File: config.mk
export PLATFORM = ihp-sg13g2
export DESIGN_NAME = fetch_unit_flat
export DESIGN_NICKNAME = d
export VERILOG_FILES = /design/src/rtl/fetch_unit_pkg.sv /design/src/rtl/fetch_unit_if.sv /design/src/rtl/fetch_unit_next_pc_sel.sv /design/src/rtl/fetch_unit.sv /design/src/flat_wrapper.sv
export SDC_FILE = /design/constraint.sdc
export NUM_CORES = 1
export LEC_CHECK = 0
export BUFFER_PORTS_ARGS = -buffer_cell sg13g2_buf_2
export CORE_ASPECT_RATIO = 1.5
export CORE_MARGIN = 25
export CORE_UTILIZATION = 35
export CTS_CLUSTER_DIAMETER = 60
export DETAILED_ROUTE_END_ITERATION = 10
export GPL_ROUTABILITY_DRIVEN = 0
export PLACE_DENSITY = 0.56
export SETUP_SLACK_MARGIN = 0.02
export SLEW_MARGIN = 20
export SYNTH_ARGS = -nofsm -noshare
export SYNTH_HDL_FRONTEND = slang
export SYNTH_SLANG_ARGS = --single-unit
File: constraint.sdc
create_clock -name clk -period 2.5 [get_ports clk]
set_clock_uncertainty 0.1 [all_clocks]
set_input_delay 0.25 -clock clk [delete_from_list [all_inputs] [get_ports clk]]
set_output_delay 0.25 -clock clk [all_outputs]
set_load 0.05 [all_outputs]
File: src/rtl/fetch_unit_pkg.sv
// Shared definitions for the fetch stage: widths, opcode map, state encoding
// and the immediate sign-extension helper used by the next-PC logic.
package fetch_unit_pkg;

  localparam int PC_W    = 8;
  localparam int INSTR_W = 8;
  localparam int OPC_W   = 4;
  localparam int IMM_W   = 4;

  localparam logic [OPC_W-1:0] OPC_ADD  = 4'b0000;
  localparam logic [OPC_W-1:0] OPC_NAND = 4'b0010;
  localparam logic [OPC_W-1:0] OPC_SLT0 = 4'b0100;
  localparam logic [OPC_W-1:0] OPC_SLT1 = 4'b0101;
  localparam logic [OPC_W-1:0] OPC_SL   = 4'b0110;
  localparam logic [OPC_W-1:0] OPC_SR   = 4'b0111;
  localparam logic [OPC_W-1:0] OPC_LW   = 4'b1000;
  localparam logic [OPC_W-1:0] OPC_SW   = 4'b1001;
  localparam logic [OPC_W-1:0] OPC_ADDI = 4'b1010;
  localparam logic [OPC_W-1:0] OPC_JR   = 4'b1011;
  localparam logic [OPC_W-1:0] OPC_BEQ  = 4'b1100;
  localparam logic [OPC_W-1:0] OPC_JAL  = 4'b1110;
  localparam logic [OPC_W-1:0] OPC_HALT = 4'b1111;

  typedef enum logic [1:0] {
    ST_FETCH = 2'd0,
    ST_EXEC  = 2'd1,
    ST_HALT  = 2'd2
  } fetch_state_t;

  typedef enum logic [1:0] {
    SEL_SEQ = 2'd0,
    SEL_JR  = 2'd1,
    SEL_JAL = 2'd2,
    SEL_BEQ = 2'd3
  } npc_sel_t;

  function automatic logic signed [PC_W-1:0] sext_imm(input logic [IMM_W-1:0] imm);
    return signed'({{(PC_W-IMM_W){imm[IMM_W-1]}}, imm});
  endfunction

endpackage

File: src/rtl/fetch_unit_if.sv
// Instruction-memory read port: fetch side issues req/addr, memory answers
// with valid/rdata in the same or a later cycle.
interface fetch_unit_if import fetch_unit_pkg::*; ();

  logic               imem_req;
  logic [PC_W-1:0]    imem_addr;
  logic               imem_valid;
  logic [INSTR_W-1:0] imem_rdata;

  modport master (
    output imem_req,
    output imem_addr,
    input  imem_valid,
    input  imem_rdata
  );

  modport slave (
    input  imem_req,
    input  imem_addr,
    output imem_valid,
    output imem_rdata
  );

endinterface

File: src/rtl/fetch_unit_next_pc_sel.sv
// Next-PC priority select (jr > jal > taken beq > sequential) with the
// branch-offset adder; purely combinational.
module next_pc_sel
  import fetch_unit_pkg::*;
(
  input  logic [PC_W-1:0]  pc,
  input  logic [OPC_W-1:0] opcode,
  input  logic [IMM_W-1:0] imm,
  input  logic             jctrl,
  input  logic             jrctrl,
  input  logic             alu_zero,
  input  logic [PC_W-1:0]  jr_target,
  output logic [PC_W-1:0]  next_pc,
  output logic [PC_W-1:0]  link_addr,
  output logic             link_sel
);

  logic signed [PC_W-1:0] offset;
  logic        [PC_W-1:0] seq_pc;
  logic        [PC_W-1:0] br_pc;
  npc_sel_t               sel;

  // All PC arithmetic wraps at 256; the signed offset is added in two's complement.
  assign offset    = sext_imm(imm);
  assign seq_pc    = pc + PC_W'(1);
  assign br_pc     = seq_pc + $unsigned(offset);
  assign link_addr = seq_pc;

  always_comb begin
    sel = SEL_SEQ;
    if (jrctrl)
      sel = SEL_JR;
    else if (jctrl && (opcode == OPC_JAL))
      sel = SEL_JAL;
    else if (jctrl && (opcode == OPC_BEQ) && alu_zero)
      sel = SEL_BEQ;
  end

  always_comb begin
    next_pc = seq_pc;
    unique case (sel)
      SEL_JR:           next_pc = jr_target;
      SEL_JAL, SEL_BEQ: next_pc = br_pc;
      default:          next_pc = seq_pc;
    endcase
  end

  assign link_sel = (sel == SEL_JAL);

endmodule

File: src/rtl/fetch_unit.sv
// Instruction fetch / PC stage: FETCH -> EXEC -> FETCH loop over a req/valid
// instruction port, with a terminal HALT state left only by reset.
module fetch_unit
  import fetch_unit_pkg::*;
#(
  parameter logic [PC_W-1:0]  RESET_PC = 8'h00,
  parameter logic [OPC_W-1:0] HALT_OPC = 4'b1111
) (
  input  logic             clk,
  input  logic             rst_n,
  fetch_unit_if.master     imem,
  output logic [OPC_W-1:0] instr_opcode,
  output logic [IMM_W-1:0] instr_imm,
  output logic             instr_valid,
  input  logic             jctrl,
  input  logic             jrctrl,
  input  logic             alu_zero,
  input  logic [PC_W-1:0]  jr_target,
  input  logic             stall,
  output logic [PC_W-1:0]  pc,
  output logic [PC_W-1:0]  link_addr,
  output logic             link_we,
  output logic             halted
);

  fetch_state_t       state;
  logic [PC_W-1:0]    pc_q;
  logic [INSTR_W-1:0] ir_q;
  logic [PC_W-1:0]    next_pc;
  logic               link_sel;
  logic               exec_exit;

  next_pc_sel u_next_pc_sel (
    .pc        (pc_q),
    .opcode    (ir_q[INSTR_W-1 -: OPC_W]),
    .imm       (ir_q[IMM_W-1:0]),
    .jctrl     (jctrl),
    .jrctrl    (jrctrl),
    .alu_zero  (alu_zero),
    .jr_target (jr_target),
    .next_pc   (next_pc),
    .link_addr (link_addr),
    .link_sel  (link_sel)
  );

  assign exec_exit = (state == ST_EXEC) && !stall;

  always_ff @(posedge clk or negedge rst_n) begin
    if (!rst_n) begin
      state <= ST_FETCH;
      pc_q  <= RESET_PC;
      ir_q  <= '0;
    end else begin
      unique case (state)
        ST_FETCH: begin
          if (imem.imem_valid) begin
            ir_q  <= imem.imem_rdata;
            state <= (imem.imem_rdata[INSTR_W-1 -: OPC_W] == HALT_OPC) ? ST_HALT : ST_EXEC;
          end
        end
        ST_EXEC: begin
          if (!stall) begin
            pc_q  <= next_pc;
            state <= ST_FETCH;
          end
        end
        ST_HALT: state <= ST_HALT;
        default: state <= ST_FETCH;
      endcase
    end
  end

  // Request is masked while reset is asserted so the port is quiet during reset.
  assign imem.imem_req  = rst_n && (state == ST_FETCH);
  assign imem.imem_addr = pc_q;

  assign instr_opcode = ir_q[INSTR_W-1 -: OPC_W];
  assign instr_imm    = ir_q[IMM_W-1:0];
  assign instr_valid  = (state == ST_EXEC);
  assign halted       = (state == ST_HALT);
  assign pc           = pc_q;
  assign link_we      = exec_exit && link_sel;

endmodule

File: src/flat_wrapper.sv
// flat-port wrapper written by rule: the top's interface ports become plain ports
module fetch_unit_flat import fetch_unit_pkg::*;
#(
  parameter logic [PC_W-1:0]  RESET_PC = 8'h00,
  parameter logic [OPC_W-1:0] HALT_OPC = 4'b1111
)
  (clk, rst_n, instr_opcode, instr_imm, instr_valid, jctrl, jrctrl, alu_zero, jr_target, stall, pc, link_addr, link_we, halted, imem_imem_req, imem_imem_addr, imem_imem_valid, imem_imem_rdata);
  fetch_unit_if imem_i ();
  input  logic clk;
  input  logic rst_n;
  output logic [OPC_W-1:0] instr_opcode;
  output logic [IMM_W-1:0] instr_imm;
  output logic instr_valid;
  input  logic jctrl;
  input  logic jrctrl;
  input  logic alu_zero;
  input  logic [PC_W-1:0] jr_target;
  input  logic stall;
  output logic [PC_W-1:0] pc;
  output logic [PC_W-1:0] link_addr;
  output logic link_we;
  output logic halted;
  output wire logic [$bits(imem_i.imem_req)-1:0] imem_imem_req;
  output wire logic [$bits(imem_i.imem_addr)-1:0] imem_imem_addr;
  input wire logic [$bits(imem_i.imem_valid)-1:0] imem_imem_valid;
  input wire logic [$bits(imem_i.imem_rdata)-1:0] imem_imem_rdata;
  assign imem_imem_req = imem_i.imem_req;
  assign imem_imem_addr = imem_i.imem_addr;
  assign imem_i.imem_valid = imem_imem_valid;
  assign imem_i.imem_rdata = imem_imem_rdata;
  fetch_unit #(.RESET_PC(RESET_PC), .HALT_OPC(HALT_OPC)) u_core (.clk(clk), .rst_n(rst_n), .imem(imem_i), .instr_opcode(instr_opcode), .instr_imm(instr_imm), .instr_valid(instr_valid), .jctrl(jctrl), .jrctrl(jrctrl), .alu_zero(alu_zero), .jr_target(jr_target), .stall(stall), .pc(pc), .link_addr(link_addr), .link_we(link_we), .halted(halted));
endmodule
=== Word level (Yosys, flattened, before mapping) ===
Cells that the tools add are included.

* $mul: 0
* Reduce and logical (&&, ||, !) cells: 12
* Order comparisons: 0
* Add/subtract/negate cells: 2
* Equal/unequal tests: 10
* Shift operators: 0
* Mux-type cells: 8
* Div/mod/pow operators: 0
* Bitwise operators: 1

{| class="wikitable"
|+ Operator list
! cell !! number
|-
| one-hot mux 8 bit (2 select lines) || 1
|-
| equality test 4 bit, second input constant || 3
|-
| two-way mux 2 bit || 6
|-
| adder 8 x 1 -> 8 bit, second input constant || 1
|-
| adder 8 bit || 1
|-
| equality test 2 bit, second input constant || 3
|-
| logical AND 1 bit || 6
|-
| one-hot mux 2 bit (3 select lines) || 1
|-
| AND reduction 2 bit || 3
|-
| equality test 2 x 1 -> 1 bit, second input constant || 2
|-
| != test 2 bit, second input constant || 2
|-
| logical NOT 2 bit || 1
|-
| OR reduction 2 bit || 1
|-
| logical NOT 1 bit || 1
|-
| inverter 1 bit || 1
|}

* Latch bits: 0
* RAM bits: 0
* Memories kept: 0
* Output and inout bits: 36
* Register bits: 18
* Bits in read-only memories: 0

=== Depth between registers and ports, before layout ===
Gate-level depths: netlist of run 1.

* Word-level depth: 9
* Depth in mapped cells: 7
* Depth with buffers taken out: 6

=== By module ===
From an unflattened synthesis of run 1, not the netlist that was laid out.

* Cell total of the unflattened synthesis: 181
* Area, all modules: 2598.1 um^2

{| class="wikitable"
|+ Modules (own cells, without submodules)
! module !! seq. area each (um^2) !! times used !! area an instance (um^2) !! cells each
|-
| fetch_unit || 881.8 || 1 || 1375.3 || 55
|-
| next_pc_sel || 0.0 || 1 || 1222.8 || 126
|}

=== Worst setup path before layout of run 1 ===
OpenSTA, ideal clock, no wires.

* Path kind: reg2out
* Start: register u_core.state[0]
* End: output port link_we
* Path buffers: 1
* Required time: 2150 ps
* Stages on the path, launching flop included: 5
* Slack: 491 ps
* Data arrival time: 1659 ps
* Path through: dfrbpq_1 > nor2b_1 > nand2b_1 > buf_8 > nor4_1

* Longest elaborated chain between the ends: 3

{| class="wikitable"
|+ Ends and longest elaborated chain
! element !! line !! source
|-
| start: declaration || fetch_unit.sv:26 || <nowiki>fetch_state_t state;</nowiki>
|-
| start signal: assignment || fetch_unit.sv:58 || <nowiki>state <= (imem.imem_rdata[INSTR_W-1 -: OPC_W] == HALT_OPC) ? ST_HALT : ST_EXEC;</nowiki>
|-
| equality test 2 x 1 -> 1 bit || - ||
|-
| via instr_valid || flat_wrapper.sv:13 || <nowiki>output logic instr_valid;</nowiki>
|-
| logical AND 1 bit || fetch_unit.sv:46 || <nowiki>assign exec_exit = (state == ST_EXEC) && !stall;</nowiki>
|-
| logical AND 1 bit || fetch_unit.sv:82 || <nowiki>assign link_we = exec_exit && link_sel;</nowiki>
|-
| end: declaration || flat_wrapper.sv:21 || <nowiki>output logic link_we;</nowiki>
|}

The timed path passes the listed nets, and every way through them passes these cells.

=== Worst setup path in the final report of run 1 ===
* Start: register u_core.pc_q[2] (netlist: u_core.imem.imem_addr[2])
* End: output port link_addr[5]

* Longest elaborated chain between the ends: 1

{| class="wikitable"
|+ Ends and longest elaborated chain
! element !! line !! source
|-
| start: declaration || fetch_unit.sv:27 || <nowiki>logic [PC_W-1:0] pc_q;</nowiki>
|-
| start signal: assignment || fetch_unit.sv:63 || <nowiki>pc_q <= next_pc;</nowiki>
|-
| adder 8 x 1 -> 8 bit || fetch_unit_next_pc_sel.sv:25 || <nowiki>assign seq_pc = pc + PC_W'(1);</nowiki>
|-
| end: declaration || flat_wrapper.sv:20 || <nowiki>output logic [PC_W-1:0] link_addr;</nowiki>
|}

Every way passes these cells.

==> metrics list, run 1 <==
- The flow ran to the end, and the final reports show no timing, DRC or antenna violations.
- Clock latency on the worst-skew pair, taken at its later pin, is 190 ps.
- Proportion of layout cells with a drive suffix above 1: 0.303
- The root buffer cell chosen for the clock tree is sg13g2_buf_4.
* Number of antenna-violating nets in the routed design: 0
- Total gr overflow: 0
* Synthesis warning total: 1
* Total Die Area: 18400 um2
- The number of antenna violations at the first check in global routing came to 0.
- Number of max-fanout violations in the final report: 0
* Pre-antenna DRT Iters: 4
- In this run the number of H-tree levels came out at 2.
- Total power per unit cell area: 584 nW/um2
* Top_reg_cell synth: sg13g2_dfrbpq_1
* Post-synthesis compound-gate area fraction: 0.114
- DRC: 0
- The worst-case IR drop observed on VDD is 2.66 mV.
* Worst EP required: 2150 ps
- Instance count of the mapped netlist: 168
- Post-synthesis simple-gate area fraction: 0.296
* Tot Pwr: 0.00178 W
- Worst slack after detailed placement: 1040 ps
* Maximum clock frequency: 0.652 GHz
* Synth Register Bits: 18
* Wirelength, routed: 6290 um
* Die extent in y: 154 um
- Setup repair after global routing missed its margin: false
- Number of nets in the layout: 254
* Number of buffers on the longest clock path: 2
- The analysis attributes to cell leakage a power of 260 nW.
- Summed over all nets, the switching power comes to 0.000855 W.
- Final setup margin: 966 ps
* Half-perimeter wire length after placement: 5230 um
- Vias: 1355
* # clock sinks: 18
- Critical path type: flop to primary output
- Along the worst path, the maximum fanout reaches 8.
- Post-Synthesis Net Count: 191
- After the first detailed-routing iteration, the DRC count stood at 87.
- CP endpoint kind: primary output
- The area growth from synthesis to layout is 19.9%.
* Clock tree from TritonCTS: done
* Total GRT Usage: 0.0484
* Diodes inserted: 0
- Share of synthesized area occupied by flip-flops and latches: 0.347
* Synthesized area divided by synthesized cell count: 15.1 um2
- Maximum number of pins on one net before global-route repair: 9
- Worst EP arrival: 1180 ps
* Final design utilization: 0.435
* Cts-stage hold buffer count: 0
- Setup violations remaining at the end of the flow were counted as 0.
* Internal Pwr Total: 0.000924 W
- After synthesis, the largest family of logic cells by area is simple AND/OR/NAND/NOR gates.
- Area share of xor/xnor cells in the synthesized design: 0.0458
- Count of input and output buffers: 58
- After synthesis the cells add up to 2540 um2.
- Global-route wire length before repair: 9710 um
* Peak per-stage delay on the critical path: 240 ps
* Max-slew violation count: 0
* Number of cell rows: 27
* Top cell type by total area after synthesis: sg13g2_dfrbpq_1
* Slowest-stage cell, CP: sg13g2_dfrbpq_1
- Main area contributors after synthesis: sg13g2_dfrbpq_1 (35%), sg13g2_mux2_1 (9.3%), sg13g2_nand3_1 (4.6%)
- Fill cell total of the finished layout: 456
* Slew at the pin with the worst max-slew slack: 272 ps
- Worst-case headroom to the max-slew limit: 0.891
- Initial core utilization: 0.362
* Power share of the combinational group: 0.581
- After detailed routing, the average wire length per cell comes to 27.2 um.
* Post-Route Setup TNS: 0 ps
- Minimum period implied by the final worst setup slack: 1530 ps
- Post-cts sizing count: 0
- The core region is 7010 um2.
- The number of setup buffers added after CTS is 0.
- Of the total power, the share spent switching nets is 0.481.
- Of the total power, the clock network draws 0.081.
* Part of the total power dissipated in sequential elements: 0.338
- Dividing the detail-routed via count by the number of cells gives 5.87.
* Clock-pin transition on the worst setup and hold timing paths: 40 ps
- In this run, distinct cell masters in the synthesized netlist total 35.
- The worst hold path belongs to the class input port to flop.
* Fraction of synthesized cell area taken by the top area cell type: 0.347
- The final hold violation count came to 0.
* Number of tapcells: 0
- Width of the chip: 120 um
- During I/O placement, the number of pins put on the boundary was 59.
- Final period util: 0.614
* Crit start category: flop
* Number of max-capacitance violations reported: 0
* Num CTS Buffers: 5
- Mux cell area share after synthesis: 0.101
* Via count of the first global-routing pass: 1437
- Traced cell by cell, the critical path runs through buf_1, and3_1, nand3_1, xnor2_1, buf_2.
[cell type report]
cell class | count | area [um2] | area share
Timing Repair Buffer | 73 | 635 | 0.209
Clock inverter | 2 | 10.9 | 0.00358
Inverter | 6 | 32.7 | 0.0107
Multi-Input combinational cell | 127 | 1410 | 0.464
Clock buffer | 5 | 72.6 | 0.0238
Sequential cell | 18 | 882 | 0.290
[sequential cells by signal (all words and copies together), names as in the netlist]
name                   cells
u_core.ir_q                8
u_core.state               2
u_core.imem.imem_addr      8
[power by group through the flow]
stage / Combinational (W) / Clock [W] / Sequential (W)
detailed placement: 0.00105 / 0 / 0.000608
global placement: 0.00105 / 0 / 0.000605
finish: 0.00103 / 0.000144 / 0.000602
floorplan: 0.000665 / 0 / 0.000744
global route: 0.00112 / 0.000161 / 0.000618
CTS: 0.00105 / 0.000148 / 0.000604
[cell families after synthesis]
kind of cell,count (synthesis)
XOR/XNOR,8
AO/OA/AOI/OAI,29
AND/OR/NAND/NOR,76
multiplexers,14
flip-flops,18
buffers and inverters,23
[metal layers]
| layer | vias to the layer above | GRT usage | wire [um] |
|---|---|---|---|
| Metal1 | 738 | - | - |
| Metal2 | 608 | 0.118 | 3290 |
| Metal3 | 9 | 0.0797 | 2920 |
| Metal4 | 0 | 0 | 67 |
| Metal5 | - | 0 | 0 |
[worst max-delay path, delay by kind of cell, from the launching register on]
| family | cells | cell delay [ps] |
|---|---|---|
| simple gates | 2 | 340 |
| flops | 1 | 240 |
| xor+xnor | 1 | 110 |
| buf+inv | 2 | 320 |
[Yosys cell counts (3+ instances only)]
cell type and count:
sg13g2_dfrbpq_1 18, sg13g2_nand2_1 14, sg13g2_mux2_1 13, sg13g2_nand3_1 13, sg13g2_o21ai_1 13, sg13g2_buf_1 9, sg13g2_nor2_1 8, sg13g2_a21oi_1 7
sg13g2_nand2b_1 7, sg13g2_xnor2_1 7, sg13g2_a22oi_1 6, sg13g2_inv_1 6, sg13g2_nor4_1 5, sg13g2_and3_1 4, sg13g2_buf_8 4, sg13g2_and4_1 3
sg13g2_buf_4 3, sg13g2_nand4_1 3, sg13g2_nor2b_1 3, sg13g2_or4_1 3
[through the flow]
step	cells	hold WS, ps	instance area, um2
floorplan	168	154	2540
global placement	224	182	2960
detailed placement	224	182	2960
CTS	231	143	3040
global route	231	144	3040
finish	231	149	3040
[cell usage in the layout (no fill, tap or decap), types with 3 or more instances in the layout]
cell type | Yosys | layout
sg13g2_dfrbpq_1 | 18 | 18
sg13g2_nand4_1 | 3 | 3
sg13g2_buf_1 | 9 | 15
sg13g2_inv_1 | 6 | 8
sg13g2_buf_2 | 1 | 58
sg13g2_nor2b_1 | 3 | 3
sg13g2_mux2_1 | 13 | 13
sg13g2_and3_1 | 4 | 4
sg13g2_a21oi_1 | 7 | 7
sg13g2_a22oi_1 | 6 | 6
sg13g2_buf_4 | 3 | 5
sg13g2_or4_1 | 3 | 3
sg13g2_nand2_1 | 14 | 14
sg13g2_nand3_1 | 13 | 13
sg13g2_nor4_1 | 5 | 5
sg13g2_and4_1 | 3 | 3
sg13g2_nand2b_1 | 7 | 7
sg13g2_nor2_1 | 8 | 8
sg13g2_o21ai_1 | 13 | 13
sg13g2_xnor2_1 | 7 | 7
[worst paths after layout]
path	endpoint	slack (ps)	startpoint	cells after the start
setup / recovery	link_addr[5]	970	u_core.imem.imem_addr[2]$_DFFE_PN0P_	5
hold / removal	u_core.ir_q[3]$_DFFE_PN0P_	150	imem_imem_rdata[3]	2
setup reg to reg	u_core.imem.imem_addr[6]$_DFFE_PN0P_	1020	u_core.imem.imem_addr[1]$_DFFE_PN0P_	7
hold reg to reg	u_core.state[1]$_DFFE_PN0P_	180	u_core.state[0]$_DFFE_PN0P_	1
max in group asynchronous	u_core.imem.imem_addr[7]$_DFFE_PN0P_	1780	rst_n	2
min in group asynchronous	u_core.ir_q[1]$_DFFE_PN0P_	180	rst_n	1
(Power assumes the default switching activity.)
==> run 2: changes to the inputs <==
Settings changed: ABC_AREA from default to 1, PLACE_DENSITY 0.56 to 0.58.
Clock period 2.5 ns to 1.55 ns, I/O delays scaled along.
==> metrics list, run 2 <==
* Most common library cells after synthesis: sg13g2_nand2_1 (25), sg13g2_inv_1 (24), sg13g2_dfrbpq_1 (18), sg13g2_nor2_1 (14), sg13g2_o21ai_1 (12)
* Highest ir drop seen on vdd: 13.9 mV
- In this run the horizontal extent of the chip is 115 um.
- Synth Register Bits: 18
- Total power per unit cell area: 1090 nW/um2
- Number of max-capacitance violations reported: 0
- Instance count of the mapped netlist: 169
- The library cell used most frequently in the layout, excluding fill and tap cells, is sg13g2_buf_2.
- Worst-skew pair later-pin latency: 190 ps
- The final route contains 1312 vias.
- Wirelength, routed: 5920 um
* Max-slew violation count: 0
* CP endpoint kind: flop
- Slew at the pin with the worst max-slew slack: 251 ps
- Yosys instantiated no cell more often than sg13g2_nand2_1.
* Setup Viol. Count Final: 0
- Row generation in the floorplan step produced 25 rows.
* Setup repair after global routing missed its margin: true
- Antenna violations before repair: 0
* Final period util: 0.974
- Cell area after layout: 3020 um2
- # clock sinks: 18
- In this run the most used layer during global routing was Metal2.
- The net count of the finished layout is 273.
- Timing would allow up to 0.662 GHz.
- Ranked by total cell area, the synthesized netlist is headed by sg13g2_dfrbpq_1 (40%), sg13g2_nand2_1 (8.2%), sg13g2_inv_1 (5.9%).
* Synthesis warning total: 1
* Share of synthesized area occupied by flip-flops and latches: 0.398
* Global-route Metal3 utilization: 0.0742
* Die extent in y: 147 um
- Final Hold Fails: 0
- Number of buffers on the longest clock path: 2
* Num CTS Buffers: 5
- In the layout the commonest cells are sg13g2_buf_2 (58), sg13g2_inv_1 (26), sg13g2_nand2_1 (23), sg13g2_buf_1 (23), sg13g2_dfrbpq_1 (14).
* Maximum number of pins on one net before global-route repair: 9
* Result of the run: completed
- Measured against its own limit, the worst slew margin works out to 0.900.
- For this run, the detailed router's first-pass iteration total came to 4.
* Worst EP arrival: 1480 ps
* Proportion of layout cells with a drive suffix above 1: 0.328
* Hold Crit Depth: 3
- Number of tapcells: 0
* Average via count per standard cell: 5.25
* Routed wire per std cell: 23.7 um
- The number of global-route vias before repair is 1307.
- Leakage power figure: 199 nW
- GRT Metal2 Usage: 0.127
- Minimum period implied by the final worst setup slack: 1510 ps
- The min-delay analysis places its worst path in the category input port to flop.
* Global-route wire length before repair: 8760 um
* Total GRT Usage: 0.0494
- Compared with the post-synthesis result, the final layout area differs by 36.3%.
* Post-DP Area: 2810 um2
- Top_reg_cell synth: sg13g2_dfrbpq_1
- Once detailed placement completed, the half-perimeter wirelength came to 4930 um.
- After the first detailed-routing iteration, the DRC count stood at 71.
* CTS HTree Levels: 2
- The setup check on the worst reg-to-reg path leaves a slack of 40 ps.
- The worst setup path is of the flop to flop kind.
- Of the post-synthesis cell area, the dominant cell type holds 0.398.
- Number of antenna-violating nets in the routed design: 0
* Worst EP required: 1520 ps
- Crit start category: flop
* Initial core utilization: 0.364
- Clock-pin transition on the worst setup and hold timing paths: 40 ps
- Number of max-fanout violations in the final report: 0
- Of all cell types, the one taking the most synthesized area is sg13g2_dfrbpq_1.
* Number of cells traversed by the worst register-to-register path: 13
- The netlist uses 25 different library cells.
- Total gr overflow: 0
- For this design the top-level I/O count stands at 59.
- The floorplan step defined a core boundary enclosing 6080 um2.
* Post-Route Setup TNS: 0 ps
- DRC: 0
- TritonCTS built the clock tree.
- Fill cells in the final layout number 414.
- Post-Synthesis Net Count: 192
* Synthesized area divided by synthesized cell count: 13.1 um2
- Total Die Area: 16900 um2
* Cell Area, Synth: 2220 um2
* Largest fanout on the critical path: 5
- During placement, the flow inserted port buffers numbering 58.
- Buffer type at the clock tree root: sg13g2_buf_4
* Diodes inserted: 0
- Global Route Metal4 Usage: 0.00138
[run 2: final cells by class]
type                       count  area [um2]  share of cell area
sequential                    18         889               0.294
multi-input combinational    116        1140               0.377
inverter                      24         131              0.0433
clock inverter                 2        10.9             0.00361
clock buffer                   5        72.6              0.0240
timing repair buffer          85         778               0.258
[run 2: final timing paths]
check	start	to
min	stall	u_core.state[0]$_DFFE_PN0P_
max in group asynchronous	rst_n	u_core.ir_q[4]$_DFFE_PN0P_
min reg2reg	u_core.ir_q[7]$_DFFE_PN0P_	u_core.ir_q[7]$_DFFE_PN0P_
min in group asynchronous	rst_n	u_core.ir_q[6]$_DFFE_PN0P_
max reg2reg	u_core.imem.imem_addr[2]$_DFFE_PN0P_	u_core.imem.imem_addr[7]$_DFFE_PN0P_
max	u_core.imem.imem_addr[2]$_DFFE_PN0P_	u_core.imem.imem_addr[7]$_DFFE_PN0P_
[run 2: power breakdown]
part / switching, W / internal (W)
combinational: 0.00139 / 0.000705
sequential: 0.000104 / 0.000847
clock: 0.000112 / 0.000122
[run 2: layer usage]
layer   vias to the layer above  routed length [um]
Metal1                      741                   -
Metal2                      544                3330
Metal3                       27                2380
Metal4                        0                 209
Metal5                        -                   0
[run 2: stage by stage]
step	worst slack [ps]	total power, W	cells	util	hold WS, ps
after floorplan	-303	0.00235	169	-	152
after global placement	14.2	0.00291	235	0.462	197
after detailed placement	4.98	0.00291	235	0.462	200
after CTS	25.2	0.00317	243	0.478	30.7
after global routing	-83.6	0.00351	250	0.497	25.5
final	40.6	0.00329	250	0.497	39.1
[run 2: what timing repair did]
| item | in CTS | in global routing |
|---|---|---|
| hold buffers | 0 | 0 |
| gates resized for setup | 2 | 11 |
| endpoints found under the setup margin | 1 | 5 |
| pin swaps | 5 | 10 |
| setup buffers | 1 | 7 |
[run 2: logic make-up (layout without fill, tap and decap cells)]
| logic type | Yosys count | count (layout) | synth area share |
|---|---|---|---|
| AO/OA/AOI/OAI | 41 | 41 | 0.199 |
| XOR/XNOR | 7 | 7 | 0.0459 |
| buffers and inverters | 35 | 116 | 0.0958 |
| flip-flops | 18 | 18 | 0.398 |
| multiplexers | 1 | 1 | 0.00819 |
| AND/OR/NAND/NOR | 67 | 67 | 0.253 |
[run 2: worst max-delay path, stage by stage (launching register included)]
cell and delay (ps):
sg13g2_dfrbpq_2 210, sg13g2_buf_1 90, sg13g2_nand3_1 130, sg13g2_nand3_1 100
sg13g2_nand2_2 60, sg13g2_o21ai_1 130, sg13g2_nand2_1 90, sg13g2_nand3_1 70
sg13g2_nand4_1 150, sg13g2_nand2_1 70, sg13g2_nand2_2 50, sg13g2_nand2_2 30
sg13g2_nand2_2 50, sg13g2_a21oi_2 60
==> run 3: changes to the inputs <==
Settings changed: CORE_ASPECT_RATIO 1.5 to 0.75, CORE_UTILIZATION 35 to 30, PLACE_DENSITY 0.58 to 0.5.
==> metrics list, run 3 (synthesized netlist as in run 2, its figures left out) <==
* Result of the run: completed
- Final Hold Fails: 0
- Maximum number of pins on one net before global-route repair: 9
- Hold path endpoint: u_core.ir_q[1]$_DFFE_PN0P_
* CP endpoint kind: flop
* Total GRT Usage: 0.0458
* Critical path, cell by cell: buf_4, xnor2_1, nor2_2, a21oi_2, o21ai_1, nand2_1, nand3_1, nand4_1, nand2_1, nand2_2, nand2_2, nand2_2, a21oi_2
- Highest ir drop seen on vdd: 10.9 mV
- Measured on the finished design, the core utilization comes to 0.432.
* Ports: 59
* # clock sinks: 18
- Most used cell along the critical path: sg13g2_nand2_2
* Number of buffers on the longest clock path: 2
* Number of standard cells in the final layout excluding fillers: 254
- Global-route wire length before repair: 9250 um
- Iteration-0 DRC count of the detailed router: 73
* Number of antenna-violating nets in the routed design: 0
* DRC: 0
- The number of antenna violations at the first check in global routing came to 0.
* CTS HTree Levels: 2
- Number of tapcells: 0
- Leading cell type in the layout, fill and taps excluded: sg13g2_buf_2
- For this design the static power due to leakage is 262 nW.
* Worst EP arrival: 1470 ps
- Initial core utilization: 0.313
- Headroom to the max-slew limit came out at 0.909.
- Static timing analysis puts the maximum clock frequency at 0.667 GHz.
- Wires add up to 6220 um.
* Routed wire per std cell: 24.5 um
- The max-fanout violation count was 0.
* Number of cell rows: 19
* Peak per-stage delay on the critical path: 210 ps
- Top library cells by usage in the layout, fill and taps aside: sg13g2_buf_2 (59), sg13g2_inv_1 (25), sg13g2_buf_1 (25)
- The largest individual stage delay along the critical path comes from the cell sg13g2_dfrbpq_2.
- The startpoint identified for the worst hold timing path is imem_imem_rdata[1].
- Hold Crit Depth: 3
* Start of the worst register-to-register path: u_core.imem.imem_addr[0]$_DFFE_PN0P_
- Before CTS, the worst setup slack after placement is 45.7 ps.
- Adding up every negative setup slack in the final design gives 0 ps.
* Crit start category: flop
- After detailed placement, the design holds a cell count of 238.
- The later pin in the worst-skew pair is clocked with a latency of 190 ps.
- Worst EP required: 1520 ps
* Final setup margin: 50.1 ps
- Via count of the first global-routing pass: 1450
- Buffer type at the clock tree root: sg13g2_buf_4
- Along the worst path, the maximum fanout reaches 6.
- Compared with the post-synthesis result, the final layout area differs by 37.7%.
- The critical path is of the flop to flop type.
* Half-perimeter wire length after placement: 5110 um
- The max-slew violation total from the final report is 0.
* Total power per unit cell area: 1090 nW/um2
* Reg2reg end: u_core.imem.imem_addr[7]$_DFFE_PN0P_
- Cell area after layout: 3050 um2
- Proportion of layout cells with a drive suffix above 1: 0.335
* Number of max-capacitance violations reported: 0
- The min-delay analysis places its worst path in the category input port to flop.
- Core ar.: 7070 um2
- 0 antenna diodes ended up in the layout.
* Cts-stage hold buffer count: 0
- Count of input and output buffers: 58
- The die covers 18600 um2.
- Measured in cells, the most critical reg-to-reg path has a length of 13.
- Across all layers, the routed design uses 1341 vias.
- Setup Viol. Count Final: 0
* Clock-pin transition on the worst setup and hold timing paths: 40 ps
- The setup check on the worst reg-to-reg path leaves a slack of 50 ps.
* Minimum period implied by the final worst setup slack: 1500 ps
- Post-DP Area: 2830 um2
- Die extent in y: 124 um
- TritonCTS built the clock tree.
* Number of nets in the layout: 276
- Num CTS Buffers: 5
- Average via count per standard cell: 5.28
- For this run, the detailed router's first-pass iteration total came to 4.
- Final period util: 0.968
- For the pin with the worst max-slew slack, the measured transition is 228 ps.
- Total gr overflow: 0
* Setup repair after global routing missed its margin: true
- In this run the horizontal extent of the chip is 149 um.
[run 3: cell types whose count changed in the layout (fill, tap and decap cells not counted), sizes merged]
cell	change
buf	+4
[run 3: per-stage QoR]
| step | hold WS (ps) | power, W |
|---|---|---|
| floorplan | 152 | 0.00235 |
| global placement | 202 | 0.00294 |
| detailed placement | 195 | 0.00293 |
| CTS | 29.2 | 0.00320 |
| global route | 32.0 | 0.00357 |
| finish | 37.7 | 0.00333 |
[run 3: cell type report]
| type | instances | area (um2) |
|---|---|---|
| multi-input cells | 116 | 1140 |
| flip-flops and latches | 18 | 889 |
| inverters | 24 | 132 |
| clock inverters | 2 | 10.9 |
| fillers | 474 | 4020 |
| clock buffers | 6 | 79.8 |
| repair buffers | 88 | 800 |
[run 3: critical path: cells and delay by family, from the launching register on]
kind            cells  cell delay, ps
flops               1             210
xor+xnor            1             130
simple gates        8             620
compound gates      3             220
buf+inv             1             110
[run 3: what timing repair did]
| item | 4_1_cts | 5_1_grt |
|---|---|---|
| endpoints found under the setup margin | 1 | 6 |
| gates resized for setup | 0 | 15 |
| setup buffers | 1 | 7 |
| pin swaps | 0 | 11 |
[run 3: worst max-delay path by stage]
stage                                               from                                    to  slack, ps  cells after the start
floorplan           u_core.imem.imem_addr[1]$_DFFE_PN0P_  u_core.imem.imem_addr[7]$_DFFE_PN0P_       -300                     10
global placement    u_core.imem.imem_addr[0]$_DFFE_PN0P_  u_core.imem.imem_addr[7]$_DFFE_PN0P_         60                     13
detailed placement  u_core.imem.imem_addr[0]$_DFFE_PN0P_  u_core.imem.imem_addr[7]$_DFFE_PN0P_         50                     13
CTS                 u_core.imem.imem_addr[0]$_DFFE_PN0P_  u_core.imem.imem_addr[7]$_DFFE_PN0P_         40                     13
global route        u_core.imem.imem_addr[0]$_DFFE_PN0P_  u_core.imem.imem_addr[7]$_DFFE_PN0P_        -70                     13
finish              u_core.imem.imem_addr[0]$_DFFE_PN0P_  u_core.imem.imem_addr[7]$_DFFE_PN0P_         50                     13
[run 3: where the power goes]
part           switching [W]  total [W]  internal, W
registers          0.0000960   0.000942     0.000846
logic                0.00142    0.00214     0.000722
clock network       0.000118   0.000248     0.000130
[run 3: metal layers]
metal | vias to the layer above | routed length [um] | part of all wire | GRT usage
Metal5 | - | 0 | 0 | 0
Metal4 | 0 | 0 | 0 | 0
Metal3 | 0 | 3280 | 0.53 | 0.0904
Metal2 | 595 | 2940 | 0.47 | 0.0923
Metal1 | 746 | - | - | -
